### src/rtl/td4_sequencer.sv
// Fetch/decode/execute controller for the 4-bit TD4 datapath: PC, IR, carry flag, ROM handshake.
// Optional build macro TD4_SINGLE_STEP_EN adds step_i and a HOLD state for single-stepping.
module td4_sequencer #(
    parameter int                  PC_WIDTH = 4,
    parameter logic [PC_WIDTH-1:0] RESET_PC = '0
) (
    input  logic                clk,
    input  logic                rst_n,
`ifdef TD4_SINGLE_STEP_EN
    input  logic                step_i,
`endif
    output logic                rom_req,
    output logic [PC_WIDTH-1:0] rom_addr,
    input  logic                rom_ack,
    input  logic [7:0]          rom_data,
    input  logic                alu_carry_i,
    output logic [1:0]          src_sel,
    output logic [3:0]          imm_o,
    output logic                ld_a,
    output logic                ld_b,
    output logic                ld_out,
    output logic                carry_o,
    output logic [PC_WIDTH-1:0] pc_o,
    output logic                illegal_o
);

    typedef enum logic [1:0] {
        IDLE  = 2'd0,
        FETCH = 2'd1,
        EXEC  = 2'd2
`ifdef TD4_SINGLE_STEP_EN
        , HOLD = 2'd3
`endif
    } state_t;

    state_t              state, state_nxt;
    logic [PC_WIDTH-1:0] pc, pc_nxt;
    logic [7:0]          ir;
    logic                carry, carry_nxt;
    logic [PC_WIDTH-1:0] target;

    assign rom_addr = pc;
    assign pc_o     = pc;
    assign imm_o    = ir[3:0];
    assign carry_o  = carry;
    assign target   = PC_WIDTH'(ir[3:0]);

    always_ff @(posedge clk or negedge rst_n) begin
        if (!rst_n) begin
            state <= IDLE;
            pc    <= RESET_PC;
            ir    <= '0;
            carry <= 1'b0;
        end else begin
            state <= state_nxt;
            if (state == FETCH && rom_ack)
                ir <= rom_data;
            if (state == EXEC) begin
                pc    <= pc_nxt;
                carry <= carry_nxt;
            end
        end
    end

    always_comb begin
        state_nxt = state;
        rom_req   = 1'b0;
        src_sel   = 2'b00;
        ld_a      = 1'b0;
        ld_b      = 1'b0;
        ld_out    = 1'b0;
        illegal_o = 1'b0;
        carry_nxt = 1'b0;
        pc_nxt    = pc + PC_WIDTH'(1);
        case (state)
            IDLE: begin
`ifdef TD4_SINGLE_STEP_EN
                state_nxt = HOLD;
`else
                state_nxt = FETCH;
`endif
            end
            FETCH: begin
                rom_req = 1'b1;
                if (rom_ack)
                    state_nxt = EXEC;
            end
            EXEC: begin
`ifdef TD4_SINGLE_STEP_EN
                state_nxt = HOLD;
`else
                state_nxt = FETCH;
`endif
                // Strobes decode straight from ir; only ADD A/ADD B keep the adder carry.
                case (ir[7:4])
                    4'b0000: begin src_sel = 2'b01; ld_a = 1'b1; carry_nxt = alu_carry_i; end
                    4'b0001: begin src_sel = 2'b10; ld_a = 1'b1; end
                    4'b0010: begin src_sel = 2'b11; ld_a = 1'b1; end
                    4'b0011: begin src_sel = 2'b00; ld_a = 1'b1; end
                    4'b0100: begin src_sel = 2'b01; ld_b = 1'b1; end
                    4'b0101: begin src_sel = 2'b10; ld_b = 1'b1; carry_nxt = alu_carry_i; end
                    4'b0110: begin src_sel = 2'b11; ld_b = 1'b1; end
                    4'b0111: begin src_sel = 2'b00; ld_b = 1'b1; end
                    4'b1001: begin src_sel = 2'b10; ld_out = 1'b1; end
                    4'b1011: begin src_sel = 2'b00; ld_out = 1'b1; end
                    4'b1110: begin
                        if (!carry)
                            pc_nxt = target;
                    end
                    4'b1111: pc_nxt = target;
                    default: illegal_o = 1'b1;
                endcase
            end
`ifdef TD4_SINGLE_STEP_EN
            HOLD: begin
                if (step_i)
                    state_nxt = FETCH;
            end
`endif
            default: state_nxt = IDLE;
        endcase
    end

endmodule

### config.mk
export PLATFORM = ihp-sg13g2
export DESIGN_NAME = td4_sequencer
export DESIGN_NICKNAME = d
export VERILOG_FILES = /design/src/rtl/td4_sequencer.sv
export SDC_FILE = /design/constraint.sdc
export NUM_CORES = 1
export LEC_CHECK = 0
export BUFFER_PORTS_ARGS = -buffer_cell sg13g2_buf_1
export CORE_UTILIZATION = 35
export DETAILED_ROUTE_END_ITERATION = 8
export SYNTH_ARGS = -nofsm -noshare
export SYNTH_HDL_FRONTEND = slang
export SYNTH_SLANG_ARGS = --single-unit
### constraint.sdc
create_clock -name clk -period 2 [get_ports clk]
set_input_delay 0.1 -clock clk [delete_from_list [all_inputs] [get_ports clk]]
set_output_delay 0.1 -clock clk [all_outputs]
set_load 0.02 [all_outputs]
==> out/metrics.yaml, run 1 <==
cts:
  post-cts-setup-buffers: 0
  clk_path_buf_depth: 2
  cts_buffers: 5
  cts.sinks: 15
  ctsResizeCount: 0
  holdBufCountCts: 0
  cts_tree: "done"
  clk_pin_slew_ns: 0.05
  root_buffer: "buf_2"
  cts.htree.levels: 2
  clk_latency_ns: 0.18
floorplan:
  die_h_um: 98.2
  nWellTaps: 0
  die_w_um: 98.2
  die-area_sq_mm: 0.00964
  num_rows: 16
  coreArea_sq_mm: 0.00380
  io_pins: 32
  initial_core_util_pct: 36.7
final_layout:
  nFillCells: 247
  antenna_cells: 0
  final_cell_mix: "buf_1, dfrbpq_1, mux2_1"
  final_cells: 111
  final_common_cell: "buf_1"
  nets: 124
  area_growth_pct: 17.1
  drive_above_1_share_pct: 7.21
yosys:
  synthSimpleGateAreaFrac_pct: 18.4
  ys_types: 23
  muxShareOfSynthArea_pct: 11.7
  syn_inst: 78
  synth_seq_cells: 15
  synth_compound_area_share_pct: 6.75
  synth.avg_cell_area_sq_um: 17.9
  syn_area_sq_mm: 0.00140
  synth_nets: 90
  synth-seq-area-share_pct: 52.6
  post_synth_xor_area_fraction_pct: 2.08
  synth_comb_area_leader: "simple AND/OR/NAND/NOR gates"
  yosys_warnings: 1
timing:
  setup_slack_ns: 0.918
  drv_fanout: 0
  setup_viol: 0
  maxSlewViolCount: 0
  finClkSkew_ns: 0.00913
  hold_viol: 0
  worst_pin_slew_ns: 0.317
  max_freq_ghz: 0.924
  hold_ws_ns: 0.0813
  slew_headroom_pct: 87.4
  setup_tns_ns: 0
  min_period_ns: 1.08
  rsz0062_at_grt: "false"
  min_period_over_period_pct: 54.1
worst_setup_path:
  crit_path_start_kind: "register"
  r2r.worst_path.cells: 4
  reg2reg_to: "pc_o[1]"
  cp_max_fo: 7
  r2r_start: "ir[4]"
  crit_end: "pc_o[1]"
  rrSetupSlack_ns: 0.92
  cp-startpoint: "ir[4]"
  endpoint_kind: "register"
  arrival_ns: 1.13
  required_ns: 2.05
  path_class: "register to register"
power_and_ir_drop:
  power_leakage_uw: 0.140
  p_per_area_mw_per_mm2: 564
  ir_drop_v: 0.00544
run_status:
  outcome: "finished, final reports clean"
worst_hold_path:
  min-delay-start: "rom_ack"
  hold_path_class: "primary input to register"
placement:
  numPortBuffers: 31
  dp_hpwl_um: 2170
  placedCellCount: 105
  pre_cts_ws_ns: 0.976
  gp_congestion: 0.471
routing:
  wl_per_cell_um: 24.0
  wl_metal3_um: 1150
  route.detailed.drc: 0
  wl_metal2_um: 1490
  vias: 624
  ant_nets: 0
  viasPerCell: 5.62
  drtIter0Drc: 57
  drtPass1Iterations: 4
  metal4WireLength_um: 17
  wl_um: 2660
grt:
  antenna_found_initial: 0
  grt_overflow: 0
  grt_util_all_layers_pct: 4.29
  grt_pass1_vias: 648
  grt_max_degree: 9
  grt_pass1_wl_um: 4260
job:
  max_cap_viol_count: 0
-- sequential cells by signal, indices dropped and copies added (netlist names) --
name and flops:
state 2, carry_o 1, ir 8, pc_o 4
-- area by class of cell --
cell class	instances	area (sq um)	area share, %
repair buffers	37	269	16.4
clock inverters	1	5.44	0.333
clock buffers	5	45.4	2.77
flip-flops and latches	15	735	44.9
multi-input cells	46	544	33.3
inverters	7	38.1	2.33
-- cell usage after synthesis --
cell type  count  area share, %
and2_2         1           0.78
o21ai_1        4            2.6
nor2_1         1           0.52
nand3_1        3            1.9
nand2_2        1           0.78
nand4_1        2            1.6
mux2_1         9             12
a22oi_1        1           0.78
xnor2_1        2            2.1
nand3b_1       1           0.91
nand2b_1       3            1.9
and4_1         2            2.1
a221oi_1       2            2.1
buf_4          1            1.0
a21oi_1        2            1.3
nand2_1        3            1.6
buf_1          9            4.7
and3_1         1           0.91
dfrbpq_1      15             53
nor2b_2        1           0.91
nor3_1         6            3.9
nor2b_1        1           0.65
inv_1          7            2.7
-- critical path, cell delays in order (launching register included) --
cell      delay (ns)
dfrbpq_1        0.26
nand2b_1        0.12
nand4_1         0.30
mux2_1          0.20
a22oi_1         0.07
-- stage by stage --
step	power (uW)	area [sq um]	util [%]
after global routing	972	1640	43.0
after CTS	929	1640	43.0
after global placement	807	1590	41.7
after detailed placement	815	1590	41.7
after floorplan	744	1400	-
final	923	1640	43.0
-- routing by layer --
layer / vias to the layer above / track usage [%] / part of all wire (%)
Metal1: 341 / - / -
Metal2: 279 / 11.3 / 56
Metal3: 4 / 6.50 / 43
Metal4: 0 / 0 / 0.64
Metal5: - / 0 / 0
-- where the power goes --
group          total (uW)  switching, uW  internal [uW]
clock                 118           67.1           50.9
combinational         248            141            107
sequential            557           47.6            509
total                 923            256            667
-- worst min path at each step --
stage / end / slack (ns) / cells past startpoint
2_1_floorplan: state[0] / 0.17 / 1
3_3_place_gp: state[0] / 0.26 / 2
3_5_place_dp: state[0] / 0.27 / 2
4_1_cts: state[0] / 0.08 / 2
5_1_grt: state[0] / 0.08 / 2
6_report: state[0] / 0.08 / 2
-- kinds of logic (layout without fill, tap and decap cells) --
| kind of cell | after synthesis | in the layout |
|---|---|---|
| and+or+nand+nor | 26 | 26 |
| buffers and inverters | 17 | 50 |
| DFF | 15 | 15 |
| AOI/OAI and AO/OA | 9 | 9 |
| muxes | 9 | 9 |
| xor gates and xnor gates | 2 | 2 |
No activity file was read; power rests on OpenSTA's default activity.
==> inputs of run 2 (changes only) <==
==> constraint.sdc (replaced) <==
create_clock -name clk -period 0.87 [get_ports clk]
set_input_delay 0.0435 -clock clk [delete_from_list [all_inputs] [get_ports clk]]
set_output_delay 0.0435 -clock clk [all_outputs]
set_load 0.02 [all_outputs]
==> run 2 against run 1 <==
Design area is 14% higher; worst setup slack worse by 0.93 ns; critical path depth stayed put; combinational power grew to 2.9 times the previous value; the run now ends with setup timing unresolved; sequential cell count stayed put; worst hold slack worse by 0.061 ns; clock skew is 0.0015 ns lower; clock power grew to 2.6 times the previous value; clock-buffer cell count is 2 higher; first-iteration DRC count is 42% lower; global-route usage is 0.23 points higher.
==> out/metrics.yaml, run 2 (synthesis results as in run 1) <==
run_status:
  outcome: "finished, violations left"  # was finished, final reports clean
  violations: "setup timing"
routing:
  viasPerCell: 5.35  # was 5.62
  wl_metal2_um: 1730  # was 1490 um
  wl_per_cell_um: 23.7  # was 24.0 um
  wl_metal3_um: 1200  # was 1150 um
  ant_nets: 0  # unchanged
  vias: 669  # was 624
  wl_um: 2970  # was 2660 um
  metal4WireLength_um: 33  # was 17 um
  route.detailed.drc: 0  # unchanged
  drtIter0Drc: 33  # was 57
  drtPass1Iterations: 4  # unchanged
final_layout:
  multi_input_area_sq_um: 570  # was 544 sq um
  largest_register_ffs: 8  # unchanged
  nFillCells: 226  # was 247
  final_cell_mix: "buf_1, buf_2, mux2_1"  # was buf_1, dfrbpq_1, mux2_1
  nets: 136  # was 124
  final_common_cell: "buf_1"  # unchanged
  area_growth_pct: 33.9  # was 17.1%
  drive_above_1_share_pct: 28.8  # was 7.21%
  seq_area_sq_um: 749  # was 735 sq um
  regMostFlops: "ir"  # unchanged
  antenna_cells: 0  # unchanged
  fin_util_pct: 49.2  # was 43.0%
grt:
  grt_overflow: 0  # unchanged
  grt_max_degree: 9  # unchanged
  grt_pass1_wl_um: 4510  # was 4260 um
  antenna_found_initial: 0  # unchanged
  grt_pass1_vias: 698  # was 648
  grt_util_all_layers_pct: 4.52  # was 4.29%
timing:
  finClkSkew_ns: 0.00760  # was 0.00913 ns
  min_period_over_period_pct: 101
  setup_slack_ns: -0.0117  # was 0.918 ns
  setup_viol: 1  # was 0
  hold_viol: 0  # unchanged
  min_period_ns: 0.882
  max_freq_ghz: 1.13
  hold_ws_ns: 0.0202  # was 0.0813 ns
  drv_fanout: 0  # unchanged
  worst_pin_slew_ns: 0.224  # was 0.317 ns
  rsz0062_at_grt: "true"  # was false
  slew_headroom_pct: 91.1  # was 87.4%
  maxSlewViolCount: 0  # unchanged
job:
  max_cap_viol_count: 0  # unchanged
worst_hold_path:
  min-delay-start: "rom_ack"  # unchanged
  hold_depth: 2  # unchanged
  hold_path_class: "primary input to register"  # unchanged
  min_to: "state[0]"  # unchanged
floorplan:
  initial_core_util_pct: 36.7  # unchanged
  io_pins: 32  # unchanged
  die_h_um: 98.2  # unchanged
  nWellTaps: 0  # unchanged
  die_w_um: 98.2  # unchanged
  die-area_sq_mm: 0.00964  # unchanged
  coreArea_sq_mm: 0.00380  # unchanged
  num_rows: 16  # unchanged
cts:
  cts.sinks: 15  # unchanged
  clk_pin_slew_ns: 0.05  # about the same
  clk_latency_ns: 0.18  # about the same
  root_buffer: "buf_2"  # unchanged
  holdBufCountCts: 0  # unchanged
  cts_buffers: 5  # unchanged
  cts_tree: "done"  # unchanged
  clk_path_buf_depth: 2  # unchanged
  cts.htree.levels: 2  # unchanged
worst_setup_path:
  crit_slowest_cell: "dfrbpq_2"  # was nand4_1
  cp_top_family: "simple AND/OR/NAND/NOR gates"  # unchanged
  rrSetupSlack_ns: 0.01  # was 0.92 ns
  cp_max_fo: 3  # was 7
  crit_top_cell: "buf_8"
  r2r.worst_path.cells: 4  # unchanged
  critPathBufInv: 2  # was 0
  r2r_start: "state[1]"  # was ir[4]
  reg2reg_to: "pc_o[3]"  # was pc_o[1]
  crit_chain: "nor2b_2 > buf_8 > and4_1 > buf_8"  # was nand2b_1 > nand4_1 > mux2_1 > a22oi_1
  slowest_delay_ns: 0.20  # was 0.30 ns
  path_class: "register to primary output"  # was register to register
  crit_path_start_kind: "register"  # unchanged
  required_ns: 0.83  # was 2.05 ns
  endpoint_kind: "primary output"  # was register
  arrival_ns: 0.84  # was 1.13 ns
power_and_ir_drop:
  power_leakage_uw: 0.132  # was 0.140 uW
  ir_drop_v: 0.00703  # was 0.00544 V
  p_total_uw: 2320  # was 923 uW
  p_per_area_mw_per_mm2: 1240  # was 564 mW/mm^2
placement:
  numPortBuffers: 31  # unchanged
  dp_hpwl_um: 2240  # was 2170 um
  gp_congestion: 0.471  # about the same
==> run 2: worst max path at each step <==
stage             start   endpoint  slack [ns]  cells past startpoint
6_report       state[1]  illegal_o       -0.01                      4
5_1_grt        state[0]       ld_a       -0.07                      4
4_1_cts        state[1]  illegal_o       -0.02                      4
3_5_place_dp      ir[6]    pc_o[1]        0.01                      4
3_3_place_gp      ir[6]    pc_o[1]        0.05                      4
2_1_floorplan     ir[4]    pc_o[1]       -0.03                      4
==> run 2: cell type report <==
type                       instances  share of cell area (%)
clock buffer                       7                    3.20
sequential                        15                    40.1
inverter                           7                    2.33
timing repair buffer              49                    23.7
clock inverter                     1                   0.291
multi-input combinational         46                    30.5
==> run 2: per-stage QoR <==
step,setup slack (ns),setup TNS [ns],instances,cell area [sq um]
after CTS,-0.0204,-0.0204,123,1800
after global placement,0.0505,0,111,1640
after global routing,-0.0712,-0.404,125,1870
final,-0.0117,-0.0117,125,1870
after floorplan,-0.0327,-0.0327,78,1400
after detailed placement,0.00954,0,111,1640
==> run 2: metal layers <==
layer	track usage (%)	part of all wire (%)
Metal3	6.46	41
Metal5	0	0
Metal4	0	1.1
Metal2	12.4	58
==> run 2: report_power, final <==
part	switching (uW)	internal, uW
sequential	108	1190
clock	162	143
combinational	370	341
==> run 2: what timing repair did <==
| item | 4_1_cts | 5_1_grt |
|---|---|---|
| setup endpoints to repair | 7 | 9 |
| gates resized for setup | 18 | 13 |
| setup buffers | 4 | 2 |
| pin swaps | 0 | 5 |
==> inputs of run 3 (changes only) <==
--- a/config.mk
+++ b/config.mk
@@ -6,8 +6,11 @@
 export NUM_CORES = 1
 export LEC_CHECK = 0
 export BUFFER_PORTS_ARGS = -buffer_cell sg13g2_buf_1
+export CELL_PAD_IN_SITES_DETAIL_PLACEMENT = 1
+export CELL_PAD_IN_SITES_GLOBAL_PLACEMENT = 1
 export CORE_UTILIZATION = 35
 export DETAILED_ROUTE_END_ITERATION = 8
+export PLACE_DENSITY_LB_ADDON = 0.1
 export SYNTH_ARGS = -nofsm -noshare
 export SYNTH_HDL_FRONTEND = slang
 export SYNTH_SLANG_ARGS = --single-unit
==> constraint.sdc (replaced) <==
create_clock -name clk -period 1 [get_ports clk]
set_input_delay 0.05 -clock clk [delete_from_list [all_inputs] [get_ports clk]]
set_output_delay 0.05 -clock clk [all_outputs]
set_load 0.02 [all_outputs]
==> run 3 against run 2 <==
The flow now finishes without violations; non-clock buffer count down 8; combinational power decreased by 24%; total power is 18% lower; sequential share of layout area up 3.1 points; sequential cell count did not move; worst setup slack improved by 0.098 ns; design area shrank 8.2%; core utilization shrank 4.1 points; clock power is 23% lower; sequential power down 15%; clock-buffer cell count decreased by 2; largest cell class unchanged; highest routed layer is now Metal3.
==> out/metrics.yaml, run 3 (synthesis results as in run 1) <==
run_status:
  outcome: "finished, final reports clean"  # was finished, violations left
power_and_ir_drop:
  power_leakage_uw: 0.128  # was 0.132 uW
  switchingPower_uw: 521  # was 640 uW
  ir_drop_v: 0.00533  # was 0.00703 V
  p_per_area_mw_per_mm2: 1100  # was 1240 mW/mm^2
  p_clk_share_pct: 12.5  # was 13.1%
  power_frac_comb_pct: 28.6  # was 30.7%
  sequentialPowerShare_pct: 58.9  # was 56.1%
  p_total_uw: 1890  # was 2320 uW
  swShare_pct: 27.6  # about the same
  p_int_uw: 1370  # was 1680 uW
timing:
  setup_viol: 0  # was 1
  maxSlewViolCount: 0  # unchanged
  finClkSkew_ns: 0.00956  # was 0.00760 ns
  hold_viol: 0  # unchanged
  drv_fanout: 0  # unchanged
  slew_headroom_pct: 91.4  # was 91.1%
  min_period_over_period_pct: 91.4
  min_period_ns: 0.914
  worst_pin_slew_ns: 0.217  # was 0.224 ns
  setup_slack_ns: 0.0863  # was -0.0117 ns
  max_freq_ghz: 1.09
  hold_ws_ns: 0.0288  # was 0.0202 ns
  setup_tns_ns: 0  # was -0.0117 ns
worst_setup_path:
  required_ns: 0.95  # was 0.83 ns
  r2r_start: "pc_o[0]"  # was state[1]
  cp_top_family: "simple AND/OR/NAND/NOR gates"  # unchanged
  rrSetupSlack_ns: 0.09  # was 0.01 ns
  r2r.worst_path.cells: 4  # unchanged
  reg2reg_to: "pc_o[3]"  # unchanged
  critPathBufInv: 2  # unchanged
  crit_chain: "buf_2 > nand2b_1 > and4_1 > buf_2"  # was nor2b_2 > buf_8 > and4_1 > buf_8
  crit_slowest_cell: "dfrbpq_2"  # unchanged
  crit_top_cell: "buf_2"  # was buf_8
  slowest_delay_ns: 0.23  # was 0.20 ns
  arrival_ns: 0.86  # was 0.84 ns
  cp_max_fo: 6  # was 3
  cp-startpoint: "ir[6]"  # was state[1]
  endpoint_kind: "primary output"  # unchanged
  crit_path_start_kind: "register"  # unchanged
  path_class: "register to primary output"  # unchanged
final_layout:
  regMostFlops: "ir"  # unchanged
  area_growth_pct: 22.9  # was 33.9%
  multi_input_area_sq_um: 544  # was 570 sq um
  final_common_cell: "buf_1"  # unchanged
  seq_area_sq_um: 740  # was 749 sq um
  largest_register_ffs: 8  # unchanged
  antenna_cells: 0  # unchanged
  nFillCells: 271  # was 226
  nets: 128  # was 136
  drive_above_1_share_pct: 19.1  # was 28.8%
  final_cells: 115  # was 125
  final_cell_mix: "buf_1, buf_2, dfrbpq_1"  # was buf_1, buf_2, mux2_1
floorplan:
  num_rows: 16  # unchanged
  initial_core_util_pct: 36.7  # unchanged
  nWellTaps: 0  # unchanged
  die_w_um: 98.2  # unchanged
  die-area_sq_mm: 0.00964  # unchanged
  coreArea_sq_mm: 0.00380  # unchanged
  io_pins: 32  # unchanged
  die_h_um: 98.2  # unchanged
routing:
  route.detailed.drc: 0  # unchanged
  wl_metal3_um: 1280  # was 1200 um
  drtPass1Iterations: 3  # was 4
  wl_metal2_um: 1560  # was 1730 um
  vias: 617  # was 669
  wl_per_cell_um: 24.7  # was 23.7 um
  wl_um: 2840  # was 2970 um
  viasPerCell: 5.37  # was 5.35
  metal4WireLength_um: 0  # was 33 um
  drtIter0Drc: 26  # was 33
  ant_nets: 0  # unchanged
  top_layer_used: "Metal3"  # was Metal4
placement:
  placedCellCount: 109  # was 111
  pre_cts_ws_ns: 0.119  # was 0.00954 ns
  gp_congestion: 0.474  # was 0.471
  dp_hpwl_um: 2360  # was 2240 um
  numPortBuffers: 31  # unchanged
cts:
  cts.htree.levels: 2  # unchanged
  holdBufCountCts: 0  # unchanged
  clk_path_buf_depth: 2  # unchanged
  clk_pin_slew_ns: 0.05  # about the same
  clk_latency_ns: 0.18  # about the same
  cts.sinks: 15  # unchanged
  root_buffer: "buf_2"  # unchanged
  cts_buffers: 5  # unchanged
  cts_tree: "done"  # unchanged
grt:
  grt_util_all_layers_pct: 4.41  # was 4.52%
  grt_overflow: 0  # unchanged
  grt_pass1_wl_um: 4410  # was 4510 um
  grt_pass1_vias: 675  # was 698
  grt_max_degree: 9  # unchanged
  antenna_found_initial: 0  # unchanged
worst_hold_path:
  hold_path_class: "primary input to register"  # unchanged
  hold_depth: 2  # unchanged
  min-delay-start: "rom_ack"  # unchanged
  min_to: "state[0]"  # unchanged
job:
  max_cap_viol_count: 0  # unchanged
run 3: cell count changes in the layout (fill, tap and decap cells not counted), sizes merged:
cell	previous run	this run
buf	56	46
run 3: final cells by class:
cell class | instances | area share, %
timing repair buffer | 41 | 20.0
inverter | 7 | 2.22
clock buffer | 5 | 2.64
clock inverter | 1 | 0.317
multi-input combinational | 46 | 31.7
sequential | 15 | 43.1
run 3: power by group through the flow:
stage	combinational [uW]	sequential [uW]	clock, uW
2_1_floorplan	349	1140	0
3_3_place_gp	526	1120	0
3_5_place_dp	534	1120	0
4_1_cts	537	1120	249
5_1_grt	593	1140	280
6_report	540	1110	236
run 3: layer usage:
layer	global-route usage [%]	vias to the layer above
Metal1	-	349
Metal3	7.50	0
Metal2	10.5	268
Metal4	0	0
Metal5	0	-
run 3: through the flow:
stage | util (%) | area [sq um]
after floorplan | - | 1400
after global placement | 42.8 | 1630
after detailed placement | 42.8 | 1630
after CTS | 44.3 | 1690
after global routing | 45.1 | 1720
final | 45.1 | 1720
run 3: repair_timing:
item | 4_1_cts | 5_1_grt
endpoints found under the setup margin | 2 | 6
gates resized for setup | 3 | 11
setup buffers | 0 | 0
gates cloned | 0 | 0
pin swaps | 0 | 0
run 3: worst max-delay path by stage:
stage	end	slack, ns	cells past startpoint
global route	pc_o[1]	-0.004	5
floorplan	pc_o[1]	0.07	4
global placement	pc_o[3]	0.13	4
CTS	illegal_o	0.009	4
detailed placement	pc_o[3]	0.12	4
finish	illegal_o	0.09	4
